**config.mk**
```make
export PLATFORM = ihp-sg13g2
export DESIGN_NAME = tc1_emulator_flat
export DESIGN_NICKNAME = d
export VERILOG_FILES = /design/src/rtl/tc1_emulator_if.sv /design/src/rtl/tc1_emulator.sv /design/src/flat_wrapper.sv
export SDC_FILE = /design/constraint.sdc
export NUM_CORES = 1
export LEC_CHECK = 0
export BUFFER_PORTS_ARGS = -buffer_cell sg13g2_buf_1
export CORE_ASPECT_RATIO = 1.25
export CORE_MARGIN = 25
export CORE_UTILIZATION = 35
export DETAILED_ROUTE_END_ITERATION = 10
export PLACE_DENSITY_LB_ADDON = 0.25
export SLEW_MARGIN = 20
export SYNTH_ARGS = -nofsm -noshare
export SYNTH_HDL_FRONTEND = slang
export SYNTH_SLANG_ARGS = --single-unit
```
**constraint.sdc**
```tcl
create_clock -name clk -period 1.21 [get_ports clk]
set_input_delay 0.121 -clock clk [delete_from_list [all_inputs] [get_ports clk]]
set_output_delay 0.121 -clock clk [all_outputs]
set_load 0.03 [all_outputs]
```
**src/rtl/tc1_emulator_if.sv**
```systemverilog
// SPI link between a Pmod TC1 master and the MAX31855-style responder.
// The master drives SCLK/CS and samples MISO on SCLK rising edges.
interface tc1_emulator_if;
  logic SCLK;
  logic CS;
  logic MISO;

  modport master (output SCLK, output CS, input MISO);
  modport slave  (input SCLK, input CS, output MISO);
endinterface

```
**src/rtl/tc1_emulator.sv**
```systemverilog
// MAX31855-style SPI responder: shifts a 32-bit thermocouple frame out on MISO while CS is low.
// SCLK/CS are oversampled and edge-detected in the clk domain.
module tc1_emulator #(
  parameter int unsigned SYNC_STAGES = 2,
  parameter logic        IDLE_MISO   = 1'b0
) (
  input  logic                clk,
  input  logic                rst,
  tc1_emulator_if.slave       spi,
  input  logic [13:0]         temp_termoc_in,
  input  logic [11:0]         temp_internal_in,
  input  logic [2:0]          status_in,
  input  logic                load,
  output logic                busy,
  output logic                frame_done,
  output logic                frame_abort,
  output logic [5:0]          bit_count
);

  typedef enum logic [1:0] {StIdle, StShift, StTail} state_e;

  state_e state_q, state_d;
  logic [31:0] shift_q, shift_d;
  logic [31:0] shadow_q, pend_frame_q, frame_in;
  logic        pend_q;
  logic        miso_q, miso_d;
  logic [5:0]  count_q, count_d;
  logic        done_q, done_d, abort_q, abort_d;

  logic [SYNC_STAGES-1:0] sclk_sync_q, cs_sync_q, warm_q;
  logic sclk_prev_q, cs_prev_q, armed_q;
  logic sclk_s, cs_s, sclk_fall, cs_fall, cs_rise;

  assign frame_in = {temp_termoc_in, 1'b0, |status_in, temp_internal_in, 1'b0, status_in};

  // warm_q marks when the sync chain holds real samples rather than reset presets; a frame
  // may only start once CS has been seen high, so a CS held low across reset is ignored.
  always_ff @(posedge clk) begin
    if (!rst) begin
      sclk_sync_q <= '0;
      cs_sync_q   <= '1;
      warm_q      <= '0;
      sclk_prev_q <= 1'b0;
      cs_prev_q   <= 1'b1;
      armed_q     <= 1'b0;
    end else begin
      sclk_sync_q <= {sclk_sync_q[SYNC_STAGES-2:0], spi.SCLK};
      cs_sync_q   <= {cs_sync_q[SYNC_STAGES-2:0], spi.CS};
      warm_q      <= {warm_q[SYNC_STAGES-2:0], 1'b1};
      sclk_prev_q <= sclk_s;
      cs_prev_q   <= cs_s;
      if (warm_q[SYNC_STAGES-1] && cs_s) armed_q <= 1'b1;
    end
  end

  assign sclk_s    = sclk_sync_q[SYNC_STAGES-1];
  assign cs_s      = cs_sync_q[SYNC_STAGES-1];
  assign sclk_fall = sclk_prev_q & ~sclk_s;
  assign cs_fall   = armed_q & cs_prev_q & ~cs_s;
  assign cs_rise   = ~cs_prev_q & cs_s;

  // Shadow frame; loads arriving mid-transaction are parked until the FSM is back in idle.
  always_ff @(posedge clk) begin
    if (!rst) begin
      shadow_q     <= '0;
      pend_frame_q <= '0;
      pend_q       <= 1'b0;
    end else if (load) begin
      if (state_q == StIdle) begin
        shadow_q <= frame_in;
        pend_q   <= 1'b0;
      end else begin
        pend_frame_q <= frame_in;
        pend_q       <= 1'b1;
      end
    end else if (pend_q && state_q == StIdle) begin
      shadow_q <= pend_frame_q;
      pend_q   <= 1'b0;
    end
  end

  always_ff @(posedge clk) begin
    if (!rst) begin
      state_q <= StIdle;
      shift_q <= '0;
      miso_q  <= IDLE_MISO;
      count_q <= '0;
      done_q  <= 1'b0;
      abort_q <= 1'b0;
    end else begin
      state_q <= state_d;
      shift_q <= shift_d;
      miso_q  <= miso_d;
      count_q <= count_d;
      done_q  <= done_d;
      abort_q <= abort_d;
    end
  end

  // CS rise is checked before SCLK fall so a coincident fall never shifts.
  always_comb begin
    state_d = state_q;
    shift_d = shift_q;
    miso_d  = miso_q;
    count_d = count_q;
    done_d  = 1'b0;
    abort_d = 1'b0;
    unique case (state_q)
      StIdle: begin
        count_d = '0;
        miso_d  = IDLE_MISO;
        if (cs_fall) begin
          state_d = StShift;
          shift_d = shadow_q;
          miso_d  = shadow_q[31];
        end
      end
      StShift: begin
        if (cs_rise) begin
          state_d = StIdle;
          miso_d  = IDLE_MISO;
          abort_d = 1'b1;
        end else if (sclk_fall) begin
          count_d = count_q + 6'd1;
          shift_d = {shift_q[30:0], IDLE_MISO};
          if (count_q == 6'd31) begin
            state_d = StTail;
            miso_d  = IDLE_MISO;
          end else begin
            miso_d  = shift_q[30];
          end
        end
      end
      StTail: begin
        if (cs_rise) begin
          state_d = StIdle;
          miso_d  = IDLE_MISO;
          done_d  = 1'b1;
        end
      end
      default: state_d = StIdle;
    endcase
  end

  assign spi.MISO    = miso_q;
  assign busy        = (state_q != StIdle);
  assign frame_done  = done_q;
  assign frame_abort = abort_q;
  assign bit_count   = count_q;

endmodule

```
**src/flat_wrapper.sv**
```systemverilog
// flat-port wrapper written by rule: the top's interface ports become plain ports
module tc1_emulator_flat 
#(
  parameter int unsigned SYNC_STAGES = 2,
  parameter logic        IDLE_MISO   = 1'b0
)
  (clk, rst, temp_termoc_in, temp_internal_in, status_in, load, busy, frame_done, frame_abort, bit_count, spi_SCLK, spi_CS, spi_MISO);
  tc1_emulator_if spi_i ();
  input  logic clk;
  input  logic rst;
  input  logic [13:0] temp_termoc_in;
  input  logic [11:0] temp_internal_in;
  input  logic [2:0] status_in;
  input  logic load;
  output logic busy;
  output logic frame_done;
  output logic frame_abort;
  output logic [5:0] bit_count;
  input wire logic [$bits(spi_i.SCLK)-1:0] spi_SCLK;
  input wire logic [$bits(spi_i.CS)-1:0] spi_CS;
  output wire logic [$bits(spi_i.MISO)-1:0] spi_MISO;
  assign spi_i.SCLK = spi_SCLK;
  assign spi_i.CS = spi_CS;
  assign spi_MISO = spi_i.MISO;
  tc1_emulator #(.SYNC_STAGES(SYNC_STAGES), .IDLE_MISO(IDLE_MISO)) u_core (.clk(clk), .rst(rst), .spi(spi_i), .temp_termoc_in(temp_termoc_in), .temp_internal_in(temp_internal_in), .status_in(status_in), .load(load), .busy(busy), .frame_done(frame_done), .frame_abort(frame_abort), .bit_count(bit_count));
endmodule
```
==> results.toml, run 1 <==
[run_status]
status = "finished with violations"
violations = "max-fanout violations"

[hold_path]
holdPathStages = 4
hp-start = "temp_termoc_in[9]"
min_path_type = "input port to register"
worstHoldEndpoint = "u_core.shadow_q[27]"

[placed_design]
gp_congestion = 0.469
hpwl_um = 13500
io_buffers = 43

[sta]
drv_fanout = 1
timing.hold.ws_ns = 0.0980
max_freq_mhz = 882
worst_slew_pin_slew_ns = 0.269
slew_headroom = 0.893
drv_slew = 0
finalClockSkew_ns = 0.00227
timing.final.crit_share = 0.937
fin_setup_tns_ns = 0
setup_viol = 0
hold_viol_final = 0
rsz0062_at_grt = "no"
period_minus_slack_ns = 1.13

[global_routing]
grt_pass1_vias = 4564
antenna_found_initial = 0
grt_remaining_overflow = 0
grt_max_degree = 17
grt_pass1_wl_um = 28100
grt_use_total = 0.0482

[die]
initial_core_util = 0.359
die_w_um = 205
dieArea_um2 = 49800
num_rows = 50
tap_cells = 0
ios = 44
core-area_um2 = 29100
fp.dieH_um = 243

[critical_path]
critical_path_arrival_ns = 1.31
worstPathMaxFanout = 8
worstReg2RegStart = "u_core.cs_sync_q[1]"
rr_worst_depth = 6
cp-end-kind = "register"
reg2reg_slack_ns = 0.08
critical_path_class = "register to register"
r2r-end = "u_core.shift_q[14]"
startpoint_type = "register"
required_ns = 1.39

[drt]
drc_errors = 0
metal3WireLength_um = 7320
num_vias = 4244
wl_per_cell_um = 21.3
wl_metal4_um = 237
drtAntennaViolNets = 0
wl_um = 17300
routed_via_density = 5.25
metal2_length_um = 9700
drt_iter0_markers = 165
dr.pass1.iters = 4
routed.top_layer = "Metal4"

[finish]
layout.nets = 845
fin_util = 0.434
multi_input_comb_area_um2 = 4420
regArea_um2 = 5490
final_cell_mix = "dfrbpq_1, tiehi, and2_1, buf_1"
drive_gt1_frac = 0.0680
nFillCells = 1776
diodes = 0
area_delta_synth_final_pct = 20.7

[clock_network]
cts_tree = "built"
clkTransAtPathRegs_ns = 0.03
cts-root-buf = "buf_8"
cts_buffers = 17
clock_path_buffers = 2
numClockSinks = 112
h-tree-depth = 4
clk_latency_ns = 0.30

[power]
p_per_area_nw_per_um2 = 680
finalPower_w = 0.00859
ir_drop_mv = 15.7
power.leakage_nw = 1090

[logic_synthesis]
ys_types = 29
ys.flop_type = "dfrbpq_1"
synth.cell_area_um2 = 10500
ys_seq_area_frac = 0.524
ys_warn_count = 1
synthCells = 607
syn_area_per_cell_um2 = 17.2
synth_seq_cells = 112

[flow_run]
maxCapViolCount = 0
[stage by stage]
stage / instances / setup slack, ns / cell area, um2
after global routing: 809 / 0.00134 / 12600
after detailed placement: 788 / 0.0277 / 11800
final: 809 / 0.0766 / 12600
after CTS: 807 / 0.0164 / 12600
after global placement: 787 / 0.0432 / 11800
after floorplan: 718 / 0.177 / 11300
[synthesized netlist by cell type, drive strengths merged, types with 4 or more instances]
master  number  area [um2]
nor2b       35         325
buf         49         513
nand2b       7        68.9
nor2        38         279
inv          8        43.5
nor3        35         318
and2        92         835
nand2       66         479
a21oi       67         608
o21ai       10        90.7
mux2        60        1090
nor4         5        54.4
dfrbpq     112        5490
nand4        4        43.5
[cells by family after synthesis]
logic type / count (synthesis) / share of synthesized area
muxes: 60 / 0.104
AOI/OAI and AO/OA: 78 / 0.0682
and+or+nand+nor: 299 / 0.249
buffers and inverters: 57 / 0.0532
other: 1 / 0.000694
DFF: 112 / 0.524
[where the power goes]
group          total [W]  internal (W)  switching (W)
Sequential       0.00515       0.00512      0.0000322
Combinational   0.000428      0.000187       0.000240
Clock            0.00302       0.00198        0.00104
Total            0.00859       0.00728        0.00131
[repair_timing]
| action | CTS | global route |
|---|---|---|
| hold buffers | 2 | 0 |
| hold endpoints to repair | 2 | 0 |
| gates resized for setup | 0 | 5 |
| setup endpoints to repair | 0 | 20 |
| setup buffers | 0 | 2 |
[area by class of cell]
| class | instances | share of cell area |
|---|---|---|
| sequential | 112 | 0.434 |
| multi-input combinational | 437 | 0.350 |
| timing repair buffer | 123 | 0.0884 |
| tie | 112 | 0.0644 |
| clock buffer | 17 | 0.0593 |
| inverter | 8 | 0.00345 |
[worst max-delay path: stages (launching register included)]
cell and delay (ns):
dfrbpq_1 0.22, nand3b_1 0.19, nand2_1 0.11, nand3_1 0.11
buf_4 0.13, buf_4 0.12, mux2_1 0.14
[worst max path at each step]
stage,start,end,slack (ns)
floorplan,u_core.bit_count[0],u_core.spi.MISO,0.18
global placement,u_core.sclk_sync_q[1],u_core.shift_q[9],0.04
detailed placement,u_core.sclk_sync_q[1],u_core.shift_q[14],0.03
CTS,u_core.sclk_sync_q[1],u_core.shift_q[14],0.02
global route,u_core.cs_sync_q[1],u_core.shift_q[4],0.001
finish,u_core.cs_sync_q[1],u_core.shift_q[14],0.08
[state kept, by name (all words and copies together), names as in the netlist]
register             count
u_core.shadow_q         30
u_core.sclk_prev_q       1
u_core.shift_q          31
u_core.spi.MISO          1
u_core.armed_q           1
u_core.frame_abort       1
u_core.frame_done        1
u_core.pend_frame_q     30
u_core.state_q           2
u_core.warm_q            2
u_core.bit_count         6
u_core.cs_sync_q         2
u_core.cs_prev_q         1
u_core.pend_q            1
u_core.sclk_sync_q       2
[per-layer routing]
metal	GRT usage	up-vias
Metal5	0	-
Metal4	0.0000891	0
Metal3	0.0739	55
Metal2	0.125	1793
Metal1	-	2396
No activity file was read; power rests on OpenSTA's default activity.
==> inputs of run 2 (changes only) <==
- CORE_UTILIZATION: 35 -> 45
==> run 2 against run 1 <==
Against the previous run: power down 0.29%; first-iteration DRC count is 16% higher; highest routed layer unchanged; non-clock buffer count rose by 14; critical path depth did not move; the flow still finishes with violations (max-fanout violations); design area increased by 0.62%; clock power fell by 1%; count of clock-buffer cells in the layout did not move; cell count rose by 1.7%; global-route usage grew 1.1 points; fmax is 1.9% lower.
==> results.toml, run 2 (synthesis results as in run 1) <==
[clock_network]
clkTransAtPathRegs_ns = 0.03
clock_path_buffers = 2
cts_buffers = 17
cts-root-buf = "buf_8"
numClockSinks = 112
h-tree-depth = 4
cts_tree = "built"
clk_latency_ns = 0.30

[die]
ios = 44
die_w_um = 186
core-area_um2 = 22600
dieArea_um2 = 41100
initial_core_util = 0.463
tap_cells = 0
num_rows = 44
fp.dieH_um = 220

[finish]
largest_register = "u_core.shift_q"
layout.nets = 859
final_cell_count_no_fill = 823
nFillCells = 1242
final_cell_mix = "dfrbpq_1, tiehi, buf_1, and2_1, a21oi_1"
diodes = 0
multi_input_comb_area_um2 = 4420
area_delta_synth_final_pct = 21.5
drive_gt1_frac = 0.0693
regArea_um2 = 5490
reg_top3 = "u_core.shift_q x31, u_core.pend_frame_q x30, u_core.shadow_q x30"
largest_register_ffs = 31
fin_util = 0.562

[drt]
drtAntennaViolNets = 0
metal2_length_um = 9790
wl_per_cell_um = 21.1
drc_errors = 0
metal3WireLength_um = 7240
routed_via_density = 5.31
num_vias = 4369
dr.pass1.iters = 4
wl_metal4_um = 319
wl_um = 17400
drt_iter0_markers = 191

[power]
power.share.switching = 0.150
power_frac_clock = 0.348
power.leakage_nw = 683
finalPower_w = 0.00857
power_frac_seq = 0.601
ir_drop_mv = 26.8
p_int_w = 0.00729
p_per_area_nw_per_um2 = 674
p_sw_w = 0.00128
p_comb_frac = 0.051

[placed_design]
place_ws_ns = -0.0585
gp_congestion = 0.481
hpwl_um = 13600
io_buffers = 43
dp_cells = 800

[global_routing]
grt_use_total = 0.0595
antenna_found_initial = 0
grt_remaining_overflow = 0
use_metal3 = 0.0912
grt.busiest_layer = "Metal2"
grt_use_metal4 = 0.000217
grt_max_degree = 17
grt_pass1_vias = 4618
grt_pass1_wl_um = 28300
use_metal2 = 0.153

[sta]
hold_viol_final = 0
setup_slack_ns = 0.0544
drv_fanout = 1
setup_viol = 0
slew_headroom = 0.902
timing.final.crit_share = 0.955
finalClockSkew_ns = 0.00641
max_freq_mhz = 865
period_minus_slack_ns = 1.16
worst_slew_pin_slew_ns = 0.245
drv_slew = 0
fin_setup_tns_ns = 0

[critical_path]
critical_path_class = "register to register"
max_stage_delay_ns = 0.21
required_ns = 1.39
cp-end-kind = "register"
worstReg2RegStart = "u_core.sclk_sync_q[1]"
worstPathMaxFanout = 4
critical_path_arrival_ns = 1.34
startpoint = "u_core.sclk_sync_q[1]"
crit_slowest_cell = "o21ai_1"
startpoint_type = "register"
crit_path_cell_trace = "nand2b_2, o21ai_1, nand3_1, buf_4, buf_2, mux2_1"

[run_status]
violations = "max-fanout violations"
status = "finished with violations"

[hold_path]
min_path_type = "input port to register"
hp-start = "temp_termoc_in[13]"

[flow_run]
maxCapViolCount = 0
[run 2: repair_timing]
item                                    CTS  global route
hold buffers                              2             0
setup buffers                             1             3
hold endpoints to repair                  2             0
gates resized for setup                   3             2
endpoints found under the setup margin   33            31
pin swaps                                 1             2
[run 2: metal layers]
layer,vias to the layer above,part of all wire
Metal5,-,0
Metal4,0,0.018
Metal3,59,0.42
Metal2,1874,0.56
Metal1,2436,-
[run 2: path summary, 6_finish.rpt]
check             slack (ns)                 endpoint  cells after the start
hold / removal           0.1  u_core.pend_frame_q[31]                      3
hold reg to reg         0.27         u_core.warm_q[1]                      1
setup / recovery        0.05        u_core.shift_q[4]                      6
setup reg to reg        0.05        u_core.shift_q[4]                      6
[run 2: area by class of cell]
type	instances	share of cell area
sequential	112	0.432
multi-input combinational	437	0.348
timing repair buffer	137	0.0941
tie	112	0.0640
clock buffer	17	0.0590
inverter	8	0.00343
[run 2: critical path, delay by kind of cell, from the launching register on]
| family | cells | cell delay (ns) |
|---|---|---|
| AND/OR/NAND/NOR | 2 | 0.28 |
| buffers and inverters | 2 | 0.22 |
| flip-flops | 1 | 0.19 |
| AO/OA/AOI/OAI | 1 | 0.21 |
| multiplexers | 1 | 0.14 |
[run 2: per-stage QoR]
| step | hold slack, ns | instance area, um2 |
|---|---|---|
| 4_1_cts | 0.0830 | 12700 |
| 3_3_place_gp | 0.251 | 11900 |
| 2_1_floorplan | 0.153 | 11300 |
| 6_report | 0.0952 | 12700 |
| 3_5_place_dp | 0.265 | 11900 |
| 5_1_grt | 0.0629 | 12700 |
[run 2: power by group through the flow]
stage | combinational (W) | clock (W) | sequential (W)
after floorplan | 0.000296 | 0 | 0.00518
after global placement | 0.000413 | 0 | 0.00519
after detailed placement | 0.000421 | 0 | 0.00520
after CTS | 0.000432 | 0.00304 | 0.00515
after global routing | 0.000493 | 0.00318 | 0.00515
final | 0.000436 | 0.00298 | 0.00515
==> inputs of run 3 (changes only) <==
- CTS_BUF_LIST: default -> sg13g2_buf_8
- PLACE_DENSITY_LB_ADDON: 0.25 -> 0.08
==> run 3 against run 2 <==
Against the previous run: the run still ends with max-fanout violations unresolved; hold slack got worse by 0.056 ns; via count shrank 0.87%; non-clock buffer count shrank 7; sequential power about the same; wire length rose by 0.51%; clock skew is 0.0045 ns higher; sequential share of layout area is 1.4 points higher; core utilization fell by 1.7 points; fmax increased by 2.9%; die area unchanged; flip-flop and latch count unchanged.
==> results.toml, run 3 (synthesis results as in run 1) <==
[sta]
max_freq_mhz = 891
worst_slew_pin_slew_ns = 0.234
drv_slew = 0
slew_headroom = 0.907
hold_viol_final = 0
finalClockSkew_ns = 0.0109
drv_fanout = 1
timing.hold.ws_ns = 0.0395
period_minus_slack_ns = 1.12
setup_viol = 0
timing.final.crit_share = 0.928

[power]
power.leakage_nw = 698
p_per_area_nw_per_um2 = 603
ir_drop_mv = 9.08
finalPower_w = 0.00743

[die]
dieArea_um2 = 41100
die_w_um = 186
tap_cells = 0
num_rows = 44
initial_core_util = 0.463
ios = 44
core-area_um2 = 22600
fp.dieH_um = 220

[finish]
largest_register_ffs = 31
layout.nets = 852
nFillCells = 1271
largest_register = "u_core.shift_q"
drive_gt1_frac = 0.0662
final_cell_mix = "dfrbpq_1, tiehi, buf_1, and2_1"
diodes = 0
reg_top3 = "u_core.shift_q x31, u_core.pend_frame_q x30, u_core.shadow_q x30"
area_delta_synth_final_pct = 17.8

[critical_path]
max_stage_delay_ns = 0.28
crit_slowest_cell = "dfrbpq_1"
worstPathMaxFanout = 8
required_ns = 1.33
cp_top_family = "flip-flops"
critPathBufInv = 2
crit_path_cell_trace = "nor2b_1, buf_8, buf_1, nand2_1, a21oi_1, mux2_1"
critical_path_class = "register to register"
critical_path_arrival_ns = 1.24
startpoint_type = "register"
cp-end-kind = "register"

[global_routing]
grt_pass1_wl_um = 28400
grt_max_degree = 17
grt_use_metal4 = 0
antenna_found_initial = 0
grt_remaining_overflow = 0
use_metal2 = 0.150
grt_use_total = 0.0602
grt_pass1_vias = 4702
use_metal3 = 0.0958
grt.busiest_layer = "Metal2"

[drt]
routed_via_density = 5.31
drt_iter0_markers = 157
dr.pass1.iters = 4
wl_per_cell_um = 21.4
wl_um = 17400
drtAntennaViolNets = 0
num_vias = 4331
drc_errors = 0

[clock_network]
clkTransAtPathRegs_ns = 0.03
clock_path_buffers = 2
cts-root-buf = "buf_8"
cts_tree = "built"
clk_latency_ns = 0.24
hold_buffers = 0
numClockSinks = 112
h-tree-depth = 4
cts_buffers = 17

[run_status]
violations = "max-fanout violations"
status = "finished with violations"

[placed_design]
hpwl_um = 13800
io_buffers = 43
gp_congestion = 0.474

[hold_path]
min_path_type = "input port to register"

[flow_run]
maxCapViolCount = 0
run 3: changes by cell type in the layout (fill, tap and decap cells not counted), moves of 2 or more:
cell / change
nor2b_1: +2
dlygate4sd3_1: -2
buf_1: -3
buf_8: +20
nor2b_2: -2
buf_16: -16
buf_2: -2
buf_4: -4
run 3: timing repair:
item                       4_1_cts  5_1_grt
setup endpoints to repair        0        7
setup buffers                    0        3
resized for setup                0        2
run 3: cell type report:
type	count	area, um2	share of cell area
clock buffers	17	401	0.0325
inverters	8	43.5	0.00353
multi-input cells	437	4420	0.358
repair buffers	130	1160	0.0941
tie cells	112	813	0.0660
flip-flops and latches	112	5490	0.445
run 3: report_power, final:
part	switching (W)	total [W]	internal, W
Sequential	0.0000337	0.00515	0.00511
Clock	0.000831	0.00186	0.00102
Combinational	0.000244	0.000433	0.000189
run 3: final timing paths:
| check | cells past startpoint | slack (ns) | startpoint | end |
|---|---|---|---|---|
| setup reg to reg | 6 | 0.09 | u_core.state_q[0] | u_core.shift_q[28] |
| hold / removal | 2 | 0.04 | spi_SCLK | u_core.sclk_sync_q[0] |
| setup / recovery | 6 | 0.09 | u_core.state_q[0] | u_core.shift_q[28] |
| hold reg to reg | 1 | 0.26 | u_core.sclk_sync_q[0] | u_core.sclk_sync_q[1] |
run 3: metrics by stage:
step / cell area, um2 / setup TNS, ns / instances / setup slack, ns / utilization
global placement: 11900 / 0 / 796 / 0.0824 / 0.526
CTS: 12300 / 0 / 813 / 0.0468 / 0.544
floorplan: 11300 / 0 / 718 / 0.177 / -
global route: 12300 / -0.00102 / 816 / -0.00102 / 0.545
finish: 12300 / 0 / 816 / 0.0874 / 0.545
detailed placement: 11900 / 0 / 796 / 0.0708 / 0.526
run 3: routing by layer:
| layer | up-vias | wire length, um | part of all wire |
|---|---|---|---|
| Metal1 | 2412 | - | - |
| Metal2 | 1859 | 9560 | 0.55 |
| Metal3 | 60 | 7630 | 0.44 |
| Metal4 | 0 | 246 | 0.014 |
| Metal5 | - | 0 | 0 |
